### src/rtl/seven_seg_pkg.sv
// Shared constants for the seven-segment digit path: active-low segment
// glyphs (a..g on bits 0..6), blank/off codes and the digit-index type.
package seven_seg_pkg;

    localparam logic [6:0] SEG_BLANK = 7'h7F;
    localparam logic [3:0] ANODE_OFF = 4'hF;
    localparam logic [3:0] ANODE_D0  = 4'b1110;

    typedef logic [1:0] digit_idx_t;

    // Active-low glyphs for hex digits 0..F (bit 6 = g ... bit 0 = a).
    localparam logic [6:0] SEG_GLYPH [16] = '{
        7'b1000000, 7'b1111001, 7'b0100100, 7'b0110000,
        7'b0011001, 7'b0010010, 7'b0000010, 7'b1111000,
        7'b0000000, 7'b0010000, 7'b0001000, 7'b0000011,
        7'b1000110, 7'b0100001, 7'b0000110, 7'b0001110
    };

endpackage

### src/rtl/hex_to_seg.sv
// Combinational nibble -> active-low cathode decoder using the package glyphs.
module hex_to_seg
    import seven_seg_pkg::*;
(
    input  logic [3:0] nibble_i,
    output logic [6:0] seg_o
);

    assign seg_o = SEG_GLYPH[nibble_i];

endmodule

### src/rtl/seven_seg_digit_driver.sv
// Four-digit seven-segment driver behind the anode scanner. Re-times the
// scanner's anode word and drives matching cathodes from a double-buffered
// 16-bit value that only changes at a frame boundary (digit 0 activating).
// Optional leading-zero blanking: define SEVEN_SEG_LZ_BLANK_EN.
module seven_seg_digit_driver
    import seven_seg_pkg::*;
(
    input  logic        clock,
    input  logic        reset,
    input  logic [3:0]  anode_in,
    input  logic [15:0] value,
    input  logic        load,
    output logic [3:0]  anode,
    output logic [6:0]  cathode,
    output logic        pending
);

    logic [15:0] shadow_q, shadow_d;
    logic [15:0] active_q, active_d;
    logic        pending_q, pending_d;
    logic [3:0]  anode_q, anode_d;
    logic [6:0]  cathode_q, cathode_d;

    logic        word_valid;
    digit_idx_t  digit_idx;
    logic        frame_start;
    logic        transfer;
    logic [3:0]  nibble;
    logic [6:0]  glyph;
    logic        lz_blank;

    // Classify the anode word: exactly one low bit selects a digit.
    always_comb begin
        // NOTE: every output gets a default first so no path leaves a latch.
        word_valid = 1'b1;
        digit_idx  = 2'd0;
        case (anode_in)
            4'b1110: digit_idx = 2'd0;
            4'b1101: digit_idx = 2'd1;
            4'b1011: digit_idx = 2'd2;
            4'b0111: digit_idx = 2'd3;
            default: word_valid = 1'b0;
        endcase
    end

    assign frame_start = word_valid && (anode_in == ANODE_D0) && (anode_q != ANODE_D0);
    assign transfer    = frame_start && pending_q;

    // Double buffer: load fills the shadow, a frame start moves it to active.
    // A coincident load leaves pending set since the new shadow is unseen.
    always_comb begin
        active_d  = transfer ? shadow_q : active_q;
        shadow_d  = load ? value : shadow_q;
        pending_d = pending_q;
        if (transfer) pending_d = 1'b0;
        if (load)     pending_d = 1'b1;
    end

    // Pick the nibble of the transfer-updated value for the selected digit.
    always_comb begin
        nibble = active_d[3:0];
        case (digit_idx)
            2'd0: nibble = active_d[3:0];
            2'd1: nibble = active_d[7:4];
            2'd2: nibble = active_d[11:8];
            2'd3: nibble = active_d[15:12];
            default: nibble = active_d[3:0];
        endcase
    end

    hex_to_seg u_hex_to_seg (
        .nibble_i (nibble),
        .seg_o    (glyph)
    );

`ifdef SEVEN_SEG_LZ_BLANK_EN
    // Blank a digit above 0 when it and every higher digit are zero.
    always_comb begin
        lz_blank = 1'b0;
        case (digit_idx)
            2'd1: lz_blank = (active_d[15:4]  == 12'h000);
            2'd2: lz_blank = (active_d[15:8]  == 8'h00);
            2'd3: lz_blank = (active_d[15:12] == 4'h0);
            default: lz_blank = 1'b0;
        endcase
    end
`else
    assign lz_blank = 1'b0;
`endif

    // Output next-state: invalid words blank the display entirely.
    always_comb begin
        anode_d   = word_valid ? anode_in : ANODE_OFF;
        cathode_d = (word_valid && !lz_blank) ? glyph : SEG_BLANK;
    end

    // State registers; reset blanks the display and clears both buffers.
    always_ff @(posedge clock or posedge reset) begin
        if (reset) begin
            // NOTE: the value buffers are reset too so the first frame after
            // release deterministically shows 0000.
            shadow_q  <= 16'h0000;
            active_q  <= 16'h0000;
            pending_q <= 1'b0;
            anode_q   <= ANODE_OFF;
            cathode_q <= SEG_BLANK;
        end else begin
            // NOTE: non-blocking so all registers update from pre-edge values.
            shadow_q  <= shadow_d;
            active_q  <= active_d;
            pending_q <= pending_d;
            anode_q   <= anode_d;
            cathode_q <= cathode_d;
        end
    end

    assign anode   = anode_q;
    assign cathode = cathode_q;
    assign pending = pending_q;

endmodule

### config.mk
export PLATFORM = asap7
export DESIGN_NAME = seven_seg_digit_driver
export DESIGN_NICKNAME = d
export VERILOG_FILES = /design/src/rtl/seven_seg_pkg.sv /design/src/rtl/hex_to_seg.sv /design/src/rtl/seven_seg_digit_driver.sv
export SDC_FILE = /design/constraint.sdc
export NUM_CORES = 1
export LEC_CHECK = 0
export ABC_AREA = 1
export BUFFER_PORTS_ARGS = -buffer_cell BUFx2_ASAP7_75t_R
export CAP_MARGIN = 20
export CORE_UTILIZATION = 59
export CORNER = BC
export CTS_BUF_LIST = BUFx16f_ASAP7_75t_R
export CTS_CLUSTER_DIAMETER = 10
export DETAILED_ROUTE_END_ITERATION = 10
export PLACE_DENSITY = 0.82
export SKIP_LAST_GASP = 1
export SLEW_MARGIN = 40
export SYNTH_ARGS = -nofsm -noshare
export SYNTH_HDL_FRONTEND = slang
export SYNTH_SLANG_ARGS = --single-unit
### constraint.sdc
# times in ps, capacitances in fF
create_clock -name clock -period 260 [get_ports clock]
set_clock_uncertainty 5 [all_clocks]
set_input_delay 13 -clock clock [delete_from_list [all_inputs] [get_ports clock]]
set_output_delay 13 -clock clock [all_outputs]
set_load 2 [all_outputs]
### asap7_excerpts/config.mk
# From asap7/config.mk (excerpt)
# A value set with ?= is a default, which the design's own settings replace.
export DONT_USE_CELLS          = *x1p*_ASAP7* *xp*_ASAP7*
export DONT_USE_CELLS          += SDF* ICG*
export IO_PLACER_H             ?= M4
export IO_PLACER_V             ?= M5
export PLACE_DENSITY ?= 0.60
export MIN_ROUTING_LAYER       ?= M2
export MIN_CLK_ROUTING_LAYER   ?= M4
export MAX_ROUTING_LAYER       ?= M7
### asap7_excerpts/tech.lef
# From asap7/lef/asap7_tech_1x_201209.lef (excerpt)
LAYER M2
  TYPE ROUTING ;
  DIRECTION HORIZONTAL ;
  WIDTH 0.018 ;
  PITCH 0.045 0.036 ;
END M2
LAYER M3
  TYPE ROUTING ;
  DIRECTION VERTICAL ;
  PITCH 0.036 ;
  WIDTH 0.018 ;
END M3
LAYER M4
  TYPE ROUTING ;
  DIRECTION HORIZONTAL ;
  PITCH 0.048 ;
  WIDTH 0.024 ;
END M4
LAYER M5
  TYPE ROUTING ;
  DIRECTION VERTICAL ;
  PITCH 0.048 ;
  WIDTH 0.024 ;
END M5
LAYER M6
  TYPE ROUTING ;
  DIRECTION HORIZONTAL ;
  PITCH 0.064 ;
  WIDTH 0.032 ;
END M6
LAYER M7
  TYPE ROUTING ;
  DIRECTION VERTICAL ;
  PITCH 0.064 ;
  WIDTH 0.032 ;
  TYPE ROUTING ;
  DIRECTION VERTICAL ;
END M7
# From asap7/lef/asap7sc7p5t_28_R_1x_220121a.lef (excerpt)
SITE asap7sc7p5t
  CLASS CORE ;
  SIZE 0.054 BY 0.270 ;
END asap7sc7p5t
### asap7_excerpts/setRC.tcl
# From asap7/setRC.tcl (excerpt)
# kohm/um and fF/um, for estimates until the routed wires are extracted.
set_layer_rc -layer M2 -resistance 4.62311E-02 -capacitance 1.84542E-01
set_layer_rc -layer M3 -resistance 3.63251E-02 -capacitance 1.53955E-01
set_layer_rc -layer M4 -resistance 2.03083E-02 -capacitance 1.89434E-01
set_layer_rc -layer M5 -resistance 1.93005E-02 -capacitance 1.71593E-01
set_layer_rc -layer M6 -resistance 1.18619E-02 -capacitance 1.76146E-01
set_layer_rc -layer M7 -resistance 1.25311E-02 -capacitance 1.47030E-01
set_wire_rc -signal -resistance 3.23151E-02 -capacitance 1.73323E-01
set_wire_rc -clock -resistance 5.13971E-02 -capacitance 1.44549E-01
### asap7_excerpts/cells.lib
/* Parts of the Liberty data used for synthesis and timing (excerpt, values as in the source).
   Cells: for some kinds of gate, the type with the most total area after synthesis. Some cells of
   the worst setup path after layout are included. Some of that path's arcs have their delay table,
   with only the index points near the path's slews and loads. Units and nominal conditions, the
   same in each file, are given once. Other cells, attributes and tables are omitted. */
/* asap7/lib/NLDM/asap7sc7p5t_AO_RVT_FF_nldm_211120.lib.gz */
library (asap7sc7p5t_AO_RVT_FF_nldm_211120) {
  delay_model : table_lookup;
  capacitive_load_unit (1,ff);
  leakage_power_unit : "1pW";
  time_unit : "1ps";
  voltage_unit : "1V";
  nom_temperature : 0;
  nom_voltage : 0.77;
  operating_conditions (PVT_0P77V_0C) {
    process : 1;
    temperature : 0;
    voltage : 0.77;
  }
  lu_table_template (delay_template_7x7_x1) {
    variable_1 : input_net_transition;
    variable_2 : total_output_net_capacitance;
  }
  cell (AOI21x1_ASAP7_75t_R) {
    area : 0.11664;
    leakage_power () {
      value : 80.7926;
    }
    pin (Y) {
      direction : output;
      function : "(!A1 * !B) + (!A2 * !B)";
      timing () {
        related_pin : "A2";
        timing_sense : negative_unate;
        timing_type : combinational;
        cell_rise (delay_template_7x7_x1) {
          index_1 ("10, 20");
          index_2 ("0.36, 0.72, 1.44");
          values ( \
            "7.76555, 8.77546, 10.6628", \
            "9.39493, 10.5845, 12.7651" \
          );
        }
      }
    }
    pin (A1) {
      direction : input;
      capacitance : 1.23979;
    }
    pin (A2) {
      direction : input;
      capacitance : 1.08977;
    }
    pin (B) {
      direction : input;
      capacitance : 1.24162;
    }
  }
}
/* asap7/lib/NLDM/asap7sc7p5t_INVBUF_RVT_FF_nldm_220122.lib.gz */
library (asap7sc7p5t_INVBUF_RVT_FF_nldm_211120) {
  lu_table_template (delay_template_7x7_x1) {
    variable_1 : input_net_transition;
    variable_2 : total_output_net_capacitance;
  }
  cell (BUFx6f_ASAP7_75t_R) {
    area : 0.1458;
    pin (Y) {
      direction : output;
      function : "A";
      timing () {
        related_pin : "A";
        timing_sense : positive_unate;
        timing_type : combinational;
        cell_rise (delay_template_7x7_x1) {
          index_1 ("10, 20, 40");
          index_2 ("5.76, 11.52, 23.04");
          values ( \
            "14.4453, 17.3573, 22.7503", \
            "17.0001, 19.9247, 25.3504", \
            "20.5212, 23.5191, 28.9429" \
          );
        }
      }
    }
    pin (A) {
      direction : input;
      capacitance : 1.33316;
    }
  }
  cell (INVx1_ASAP7_75t_R) {
    area : 0.04374;
    pin (Y) {
      direction : output;
      function : "!A";
      timing () {
        related_pin : "A";
        timing_sense : negative_unate;
        timing_type : combinational;
        cell_rise (delay_template_7x7_x1) {
          index_1 ("5, 10, 20");
          index_2 ("0.72, 1.44, 2.88");
          values ( \
            "5.14806, 7.10554, 10.9386", \
            "6.61307, 8.77241, 12.5882", \
            "8.68634, 11.5546, 16.0743" \
          );
        }
      }
    }
    pin (A) {
      direction : input;
      capacitance : 0.683716;
    }
  }
}
/* asap7/lib/NLDM/asap7sc7p5t_SIMPLE_RVT_FF_nldm_211120.lib.gz */
library (asap7sc7p5t_SIMPLE_RVT_FF_nldm_250407) {
  lu_table_template (delay_template_7x7) {
    variable_1 : input_net_transition;
    variable_2 : total_output_net_capacitance;
  }
  cell (AND2x4_ASAP7_75t_R) {
    area : 0.1458;
    pin (Y) {
      direction : output;
      function : "(A * B)";
      timing () {
        related_pin : "B";
        timing_sense : positive_unate;
        timing_type : combinational;
        cell_rise (delay_template_7x7) {
          index_1 ("20, 40, 80");
          index_2 ("2.88, 5.76");
          values ( \
            "18.0845, 20.5913", \
            "21.4356, 23.9774", \
            "25.8018, 28.368" \
          );
        }
      }
    }
    pin (A) {
      direction : input;
      capacitance : 1.12829;
    }
    pin (B) {
      direction : input;
      capacitance : 1.0873;
    }
  }
  cell (NAND2x1_ASAP7_75t_R) {
    area : 0.08748;
    cell_leakage_power : 73.0228;
    leakage_power () {
      value : 73.0228;
    }
    pin (Y) {
      direction : output;
      function : "(!A) + (!B)";
    }
    pin (A) {
      direction : input;
      capacitance : 1.07898;
    }
    pin (B) {
      direction : input;
      capacitance : 1.08055;
    }
  }
  cell (NAND3x1_ASAP7_75t_R) {
    area : 0.16038;
    pin (Y) {
      direction : output;
      function : "(!A) + (!B) + (!C)";
      timing () {
        related_pin : "A";
        timing_sense : negative_unate;
        timing_type : combinational;
        cell_fall (delay_template_7x7) {
          index_1 ("5, 10, 20, 40");
          index_2 ("1.44, 2.88");
          values ( \
            "6.86882, 9.77808", \
            "8.26124, 11.1899", \
            "10.0802, 13.7999", \
            "12.2122, 17.1297" \
          );
        }
      }
    }
    pin (A) {
      direction : input;
      capacitance : 1.42068;
    }
    pin (B) {
      direction : input;
      capacitance : 1.38196;
    }
    pin (C) {
      direction : input;
      capacitance : 1.33341;
    }
  }
  cell (NOR2x1_ASAP7_75t_R) {
    area : 0.08748;
    cell_leakage_power : 45.8729;
    leakage_power () {
      value : 45.8729;
    }
    pin (Y) {
      direction : output;
      function : "(!A * !B)";
    }
    pin (A) {
      direction : input;
      capacitance : 1.08944;
    }
    pin (B) {
      direction : input;
      capacitance : 1.10419;
    }
  }
  cell (NOR2x2_ASAP7_75t_R) {
    area : 0.1458;
    pin (Y) {
      direction : output;
      function : "(!A * !B)";
      timing () {
        related_pin : "A";
        timing_sense : negative_unate;
        timing_type : combinational;
        cell_rise (delay_template_7x7) {
          index_1 ("20, 40, 80");
          index_2 ("5.76, 11.52");
          values ( \
            "16.1739, 23.7155", \
            "19.6314, 28.2149", \
            "24.4266, 34.8936" \
          );
        }
      }
    }
    pin (A) {
      direction : input;
      capacitance : 2.10831;
    }
    pin (B) {
      direction : input;
      capacitance : 2.22658;
    }
  }
}
/* asap7/lib/NLDM/asap7sc7p5t_SEQ_RVT_FF_nldm_220123.lib */
library (asap7sc7p5t_SEQ_RVT_FF_nldm_220123) {
  lu_table_template (delay_template_7x7) {
    variable_1 : input_net_transition;
    variable_2 : total_output_net_capacitance;
  }
  cell (DFFASRHQNx1_ASAP7_75t_R) {
    area : 0.37908;
    leakage_power () {
      value : 190.671;
    }
    pin (QN) {
      direction : output;
      function : "IQN";
      timing () {
        related_pin : "CLK";
        timing_sense : non_unate;
        timing_type : rising_edge;
        cell_rise (delay_template_7x7) {
          index_1 ("5, 10, 20");
          index_2 ("0.72, 1.44, 2.88, 5.76");
          values ( \
            "36.9439, 40.4758, 46.3054, 55.9834", \
            "38.459, 42.001, 47.8334, 57.5094", \
            "41.1668, 44.7092, 50.5411, 60.2201" \
          );
        }
      }
    }
    pin (CLK) {
      direction : input;
      capacitance : 0.503152;
    }
    pin (D) {
      direction : input;
      capacitance : 0.623429;
    }
    pin (RESETN) {
      direction : input;
      capacitance : 0.802909;
    }
    pin (SETN) {
      direction : input;
      capacitance : 1.16446;
    }
    ff (IQN,IQNN) {
      clear : "!SETN";
      clocked_on : "CLK";
      next_state : "!D";
      preset : "!RESETN";
    }
  }
}
# Word level (Yosys, flattened, before mapping)
# Memories as Yosys holds them, arrays and structs flattened.
# Cells that the tools add are included.
# word_totals
register_bits,44
mem_bits_ro,112
in_bits,23
out_inout_bits,12
n_memories,1
# classes
order_cmp,1
n_eq_ne,8
mux,10
bitwise,1
n_reduce_logical,6
# memory_table
memory,depth,word_bits,rd,rd_clocked_by_memory_dff,write_ports,line,text
(no name shown),16,7,1,0,0,hex_to_seg.sv:9,assign seg_o = SEG_GLYPH[nibble_i];
# op_table
operator,count
7-bit two-way mux,3
16-bit two-way mux,1
4-bit one-hot mux with 4 select lines,1
"4-bit == test, second input constant",3
2-bit one-hot mux with 3 select lines,1
"5-bit >= comparator, second input constant",1
4-bit NOT with 5-bit output,1
"2-bit == test, second input constant",2
"4-bit by 3-bit == test with 1-bit output, second input constant",1
4-bit two-way mux,1
"4-bit != test, second input constant",1
4-bit OR reduction,1
1-bit logical AND,3
1-bit two-way mux,3
"2-bit by 1-bit == test with 1-bit output, second input constant",1
2-bit logical NOT,1
2-bit nonzero test,1

# Longest topological paths before layout
# logic_depth
depth_word,13
ltp_mapped,14

# Cells and area by module
# Synthesis repeated with hierarchy kept, for this count alone.
# unflattened
hier_cells,282
area_unflattened_um2,41.072
# by_module_without_submodules
mod,n_inst,cells_per_inst,area_per_inst_um2,seq_area_each_um2
seven_seg_digit_driver,1,243,36.654,16.680
hex_to_seg,1,39,4.418,0.000

# Worst setup path before layout
# OpenSTA, ideal clock, no wires.
# synth_path
path_kind,flip-flop to flip-flop
start,"register anode_q[1], in the netlist anode[1]"
end,"register cathode_q[2], in the netlist cathode[2]"
setup_ps,15.1
t_arrival_ps,230.3
required_time_ps,239.9
setup_slack_ps,9.6
stages_incl_launch_ff,13
path_buffers,1
cell_sequence,DFFASRHQNx1 -> INVx2 -> NAND2x1 -> NOR2x1 -> NOR2x2 -> BUFx12f -> AO21x2 -> AOI21x1 -> NOR2x2 -> NAND2x2 -> AND2x4 -> AOI21x1 -> NAND2x2
# synth_between
elab_chain_len,10
# synth_rtl
element,line,text
"start, declared",seven_seg_digit_driver.sv:21,"logic [3:0] anode_q, anode_d;"
"start signal, assigned",seven_seg_digit_driver.sv:112,anode_q <= anode_d;
4-bit != test,seven_seg_digit_driver.sv:46,assign frame_start = word_valid && (anode_in == ANODE_D0) && (anode_q != ANODE_D0);
1-bit logical AND,seven_seg_digit_driver.sv:46,
1-bit logical AND,seven_seg_digit_driver.sv:47,assign transfer = frame_start && pending_q;
16-bit two-way mux,seven_seg_digit_driver.sv:52,active_d = transfer ? shadow_q : active_q;
4-bit one-hot mux with 4 select lines,seven_seg_digit_driver.sv:62,case (digit_idx)
4-bit NOT with 5-bit output (implied by the code),hex_to_seg.sv:9,
memory 16 x 7 bit,-,
7-bit two-way mux (implied by the code) (2 in series),hex_to_seg.sv:9,
7-bit two-way mux,seven_seg_digit_driver.sv:94,cathode_d = (word_valid && !lz_blank) ? glyph : SEG_BLANK;
via cathode_d[2],seven_seg_digit_driver.sv:22,"logic [6:0] cathode_q, cathode_d;"
"end signal, assigned",seven_seg_digit_driver.sv:113,cathode_q <= cathode_d;
"end, declared",seven_seg_digit_driver.sv:22,
# The timed path passes the listed nets, and every way through them passes these cells. The select of a mux whose other input is x is not followed.
# A chain may end at the register's enable or synchronous reset.

# Worst setup path in the final report
# layout_path
start,"register anode_q[2], in the netlist anode[2]"
end,"register cathode_q[2], in the netlist cathode[2]"
# Same word-level chain as after synthesis.

# Use of the excerpt's cells after synthesis
# synth_cell_usage
lib_cell,count,area_um2
DFFASRHQNx1,44,16.680
AOI21x1,34,3.966
NAND2x1,35,3.062
NOR2x1,35,3.062
INVx1,43,1.881
NAND3x1,7,1.123
NOR2x2,5,0.729
AND2x4,2,0.292
other types (13),92,9.885
total,297,40.678

# Worst setup path after layout, arc by arc
# Extracted parasitics: loads include the wires, and delays are computed at the effective capacitance, not at the whole load.
# layout_path_start
path_kind,flip-flop to flip-flop
launch_clk_at_ps,31.3
# layout_path_arcs
lib_cell,arc,edges,input_wire_delay_ps,in_slew_ps,fanout,output_load_fF,arc_delay_ps,t_out_ps
DFFASRHQNx1,CLK->QN,rise->rise,0.0,8.3,2,2.35,45.1,76.4
NOR2x1,B->Y,rise->fall,0.2,24.5,2,2.00,13.8,90.4
INVx1,A->Y,fall->rise,0.2,17.4,1,1.18,9.8,100.3
NOR2x1,B->Y,rise->fall,0.1,11.8,3,4.55,16.8,117.3
NOR2x2,A->Y,fall->rise,0.4,28.5,7,10.63,24.0,141.6
BUFx6f,A->Y,rise->rise,0.5,37.8,5,6.65,20.4,162.5
NAND3x1,A->Y,rise->fall,0.5,11.3,2,2.55,10.8,173.8
AOI21x1,A2->Y,fall->rise,0.2,18.0,1,1.36,12.0,186.1
NOR2x1,A->Y,rise->fall,0.2,17.1,1,2.84,15.6,201.9
NAND2x2,A->Y,fall->rise,0.6,20.3,7,8.05,21.6,224.1
AND2x4,B->Y,rise->rise,1.0,31.5,3,3.41,20.4,245.5
AOI21x1,A2->Y,rise->fall,0.2,9.7,2,3.74,13.0,258.6
NAND2x2,A->Y,fall->rise,0.4,25.7,1,0.83,12.3,271.3
# layout_path_end
t_arrival_ps,271.3
required_time_ps,272.4
setup_slack_ps,1.0

==> impl_results.md <==
* Average cell area after synthesis at around 0.14 um2
* Largest net degree at the start of global routing at 34
* Hold Path Class: in2reg
* CP Launch Type: register
* TritonCTS clock tree: done
* Synth area leader: DFFASRHQNx1
* Post-Syn Area at approximately 41 um2
* Ys flop type: DFFASRHQNx1
* Core box area at around 67 um2
* Syn-to-layout area delta at 27.1%
* RSZ-0062 raised after global routing: yes
* Fin. Hold Viols at 0
* Sum of negative setup slack at 0 ps
* DRT iter0 DRCs at 80
* Max VDD drop at approximately 6 mV
* Final min period at roughly 260 ps
* Setup Crit Path Kind: reg2reg
* GRT Overall Usage at approximately 8.8%
* Nets at 444
* Slew @ Worst Pin at about 130 ps
* Pre-CTS WS at between 0.5 and 0.6 ps
* GRT overflow at 0
* Worst Path Arrival at 271 ps
* Routed wire per std cell at 1.54 um
* Fillers at between 300 and 400
* ANT nets after route at 0
* Top cell type's share of synthesized area at 41.0%
* Clk root buf: BUFx16f
* Max_slew headroom at between 50% and 60%
* Netlist cell types at 21
* Maxcap violations at 0
* Leakage Power at roughly 26 nW
* Status: finished, final reports clean
* Tcrit/Tclk final at around 100%
* Post-Synthesis Cells at about 300
* Buffer depth of the longest clock path at 2
* Worst-path fanout max at 7
* Final Max Tran Viols at 0
* CP Data Required Time at 272 ps
* WL final at approximately 740 um
* F_max at 3.86 GHz
* Hpwl dp at about 540 um
* Die width at between 10 and 15 um
* Most common cell in the netlist: DFFASRHQNx1
* Post-DP Area at approximately 46 um2
* Total Die Area at roughly 110 um2
* Largest cells by area after synthesis: DFFASRHQNx1 41%, AOI21x1 9.7%, NAND2x1 7.5%
* Number of global-route vias before repair at about 2,700
* Final worst slack at 1.01 ps
* Yosys warns at 1
* Final instance area at 51.7 um2
* Rows at 30
* Number of I/O port buffers at 34
* Clock sinks at 44
* Clock slew at reported path FFs at between 8 and 9 ps
* Crit. End Element: register
* Die Y at between 10 and 15 um
* TritonCTS buffer count at 5
* Detailed-route vias per instance at between 5 and 6
* First-pass GRT wire length at ~1200 um
* Ant diodes at 0
* Top post-synthesis cells by count: 44 x DFFASRHQNx1, 43 x INVx1, 35 x NAND2x1, 35 x NOR2x1, 34 x AOI21x1
* Htree depth at 2
* #FFs+latches synth at between 40 and 50
* Number of I/O pins at 35
* Share of layout cells above drive strength 1 at 28.9%
* Final setup violation count at 0
* Pwr dens at around 16,000 nW/um2
* Initial Util at just over 60%
* Register area share after synthesis at 41.0%
* Skew-Pair Late Insertion Delay at about 32 ps
* Residual DRC count at 0
* Vias at approximately 2,900
* Initial DRT Pass Iterations at 4
* Gpl congestion at 0.565
* Share of async-settable or async-resettable flops after synthesis at 100%
==> flip-flops by register name, indices dropped and copies added (netlist names) <==
name,flops
anode,4
shadow_q,16
pending,1
cathode,7
active_q,16
==> metal layers <==
layer | up-vias | GRT usage [%] | share of wire (%) | wire, um
M1 | 1141 | - | - | -
M2 | 1550 | 19.0 | 35 | 263
M3 | 151 | 19.2 | 53 | 398
M4 | 18 | 2.58 | 8.5 | 63
M5 | 0 | 1.99 | 2.4 | 18
M6 | 0 | 0 | 0 | 0
M7 | - | 0 | 0 | 0
==> worst paths after layout <==
path | to | start | cells after the start | slack (ps)
max in group asynchronous | shadow_q[10]$_DFFE_PP0P_ | reset | 3 | 178
worst max register to register | cathode[2]$_DFF_PP1_ | anode[2]$_DFF_PP1_ | 12 | 1
worst max-delay path | cathode[2]$_DFF_PP1_ | anode[2]$_DFF_PP1_ | 12 | 1
min in group asynchronous | active_q[3]$_DFF_PP0_ | reset | 2 | 2
worst min register to register | active_q[3]$_DFF_PP0_ | shadow_q[3]$_DFFE_PP0P_ | 1 | 38
worst min-delay path | shadow_q[14]$_DFFE_PP0P_ | value[14] | 3 | 0.3
==> repair_timing <==
| item | 4_1_cts | 5_1_grt |
|---|---|---|
| setup endpoints to repair | 1 | 5 |
| gates resized for setup | 0 | 6 |
| gates cloned | 1 | 0 |
| pin swaps | 1 | 5 |
| hold buffers | 26 | 3 |
| hold endpoints to repair | 17 | 3 |
| setup buffers | 0 | 11 |
==> power breakdown <==
| group | switching, mW | internal, mW |
|---|---|---|
| Clock | 0.101 | 0.178 |
| Combinational | 0.164 | 0.108 |
| Sequential | 0.0211 | 0.259 |
==> stage by stage <==
stage	std cells	power (mW)	util, %	hold slack (ps)
after global routing	482	0.851	77.2	0.264
after detailed placement	433	0.518	69.4	22.0
after floorplan	340	0.486	-	10.3
final	482	0.830	77.2	0.260
after CTS	468	0.802	75.0	0.00188
after global placement	433	0.515	69.4	21.8
==> layout make-up <==
class	count	area [um2]	area share, %
multi-input combinational	189	20.4	39.5
sequential	44	16.7	32.3
timing repair buffer	86	6.78	13.1
inverter	51	2.36	4.57
tie	44	1.92	3.72
tap	60	1.75	3.39
clock buffer	5	1.60	3.10
clock inverter	3	0.146	0.282
==> worst max-delay path, stage by stage (launching register included) <==
cell         delay (ps)
DFFASRHQNx1          45
NOR2x1               14
INVx1                10
NOR2x1               17
NOR2x2               24
BUFx6f               20
NAND3x1              11
AOI21x1              12
NOR2x1               16
NAND2x2              22
AND2x4               20
AOI21x1              13
NAND2x2              12
==> cells in the final DEF (no fill, tap or decap), drive strengths merged <==
cell type   n
TIEHI      44
DFFASRHQN  44
AO21       24
AOI21      34
AND4        2
NOR3        6
BUF        91
AND2        2
NAND2      42
OAI21      25
OA21        1
NOR2       41
INV        54
OR4         5
NAND3       7
==> cell families (layout without fill, tap and decap cells) <==
| family | Yosys count | in the layout | synth area share, % |
|---|---|---|---|
| AND/OR/NAND/NOR | 104 | 105 | 27.0 |
| buffers and inverters | 64 | 145 | 9.57 |
| flip-flops | 44 | 44 | 41.0 |
| other | 1 | 44 | 0.108 |
| AO/OA/AOI/OAI | 84 | 84 | 22.4 |
Power figures use the tool's default switching activity.
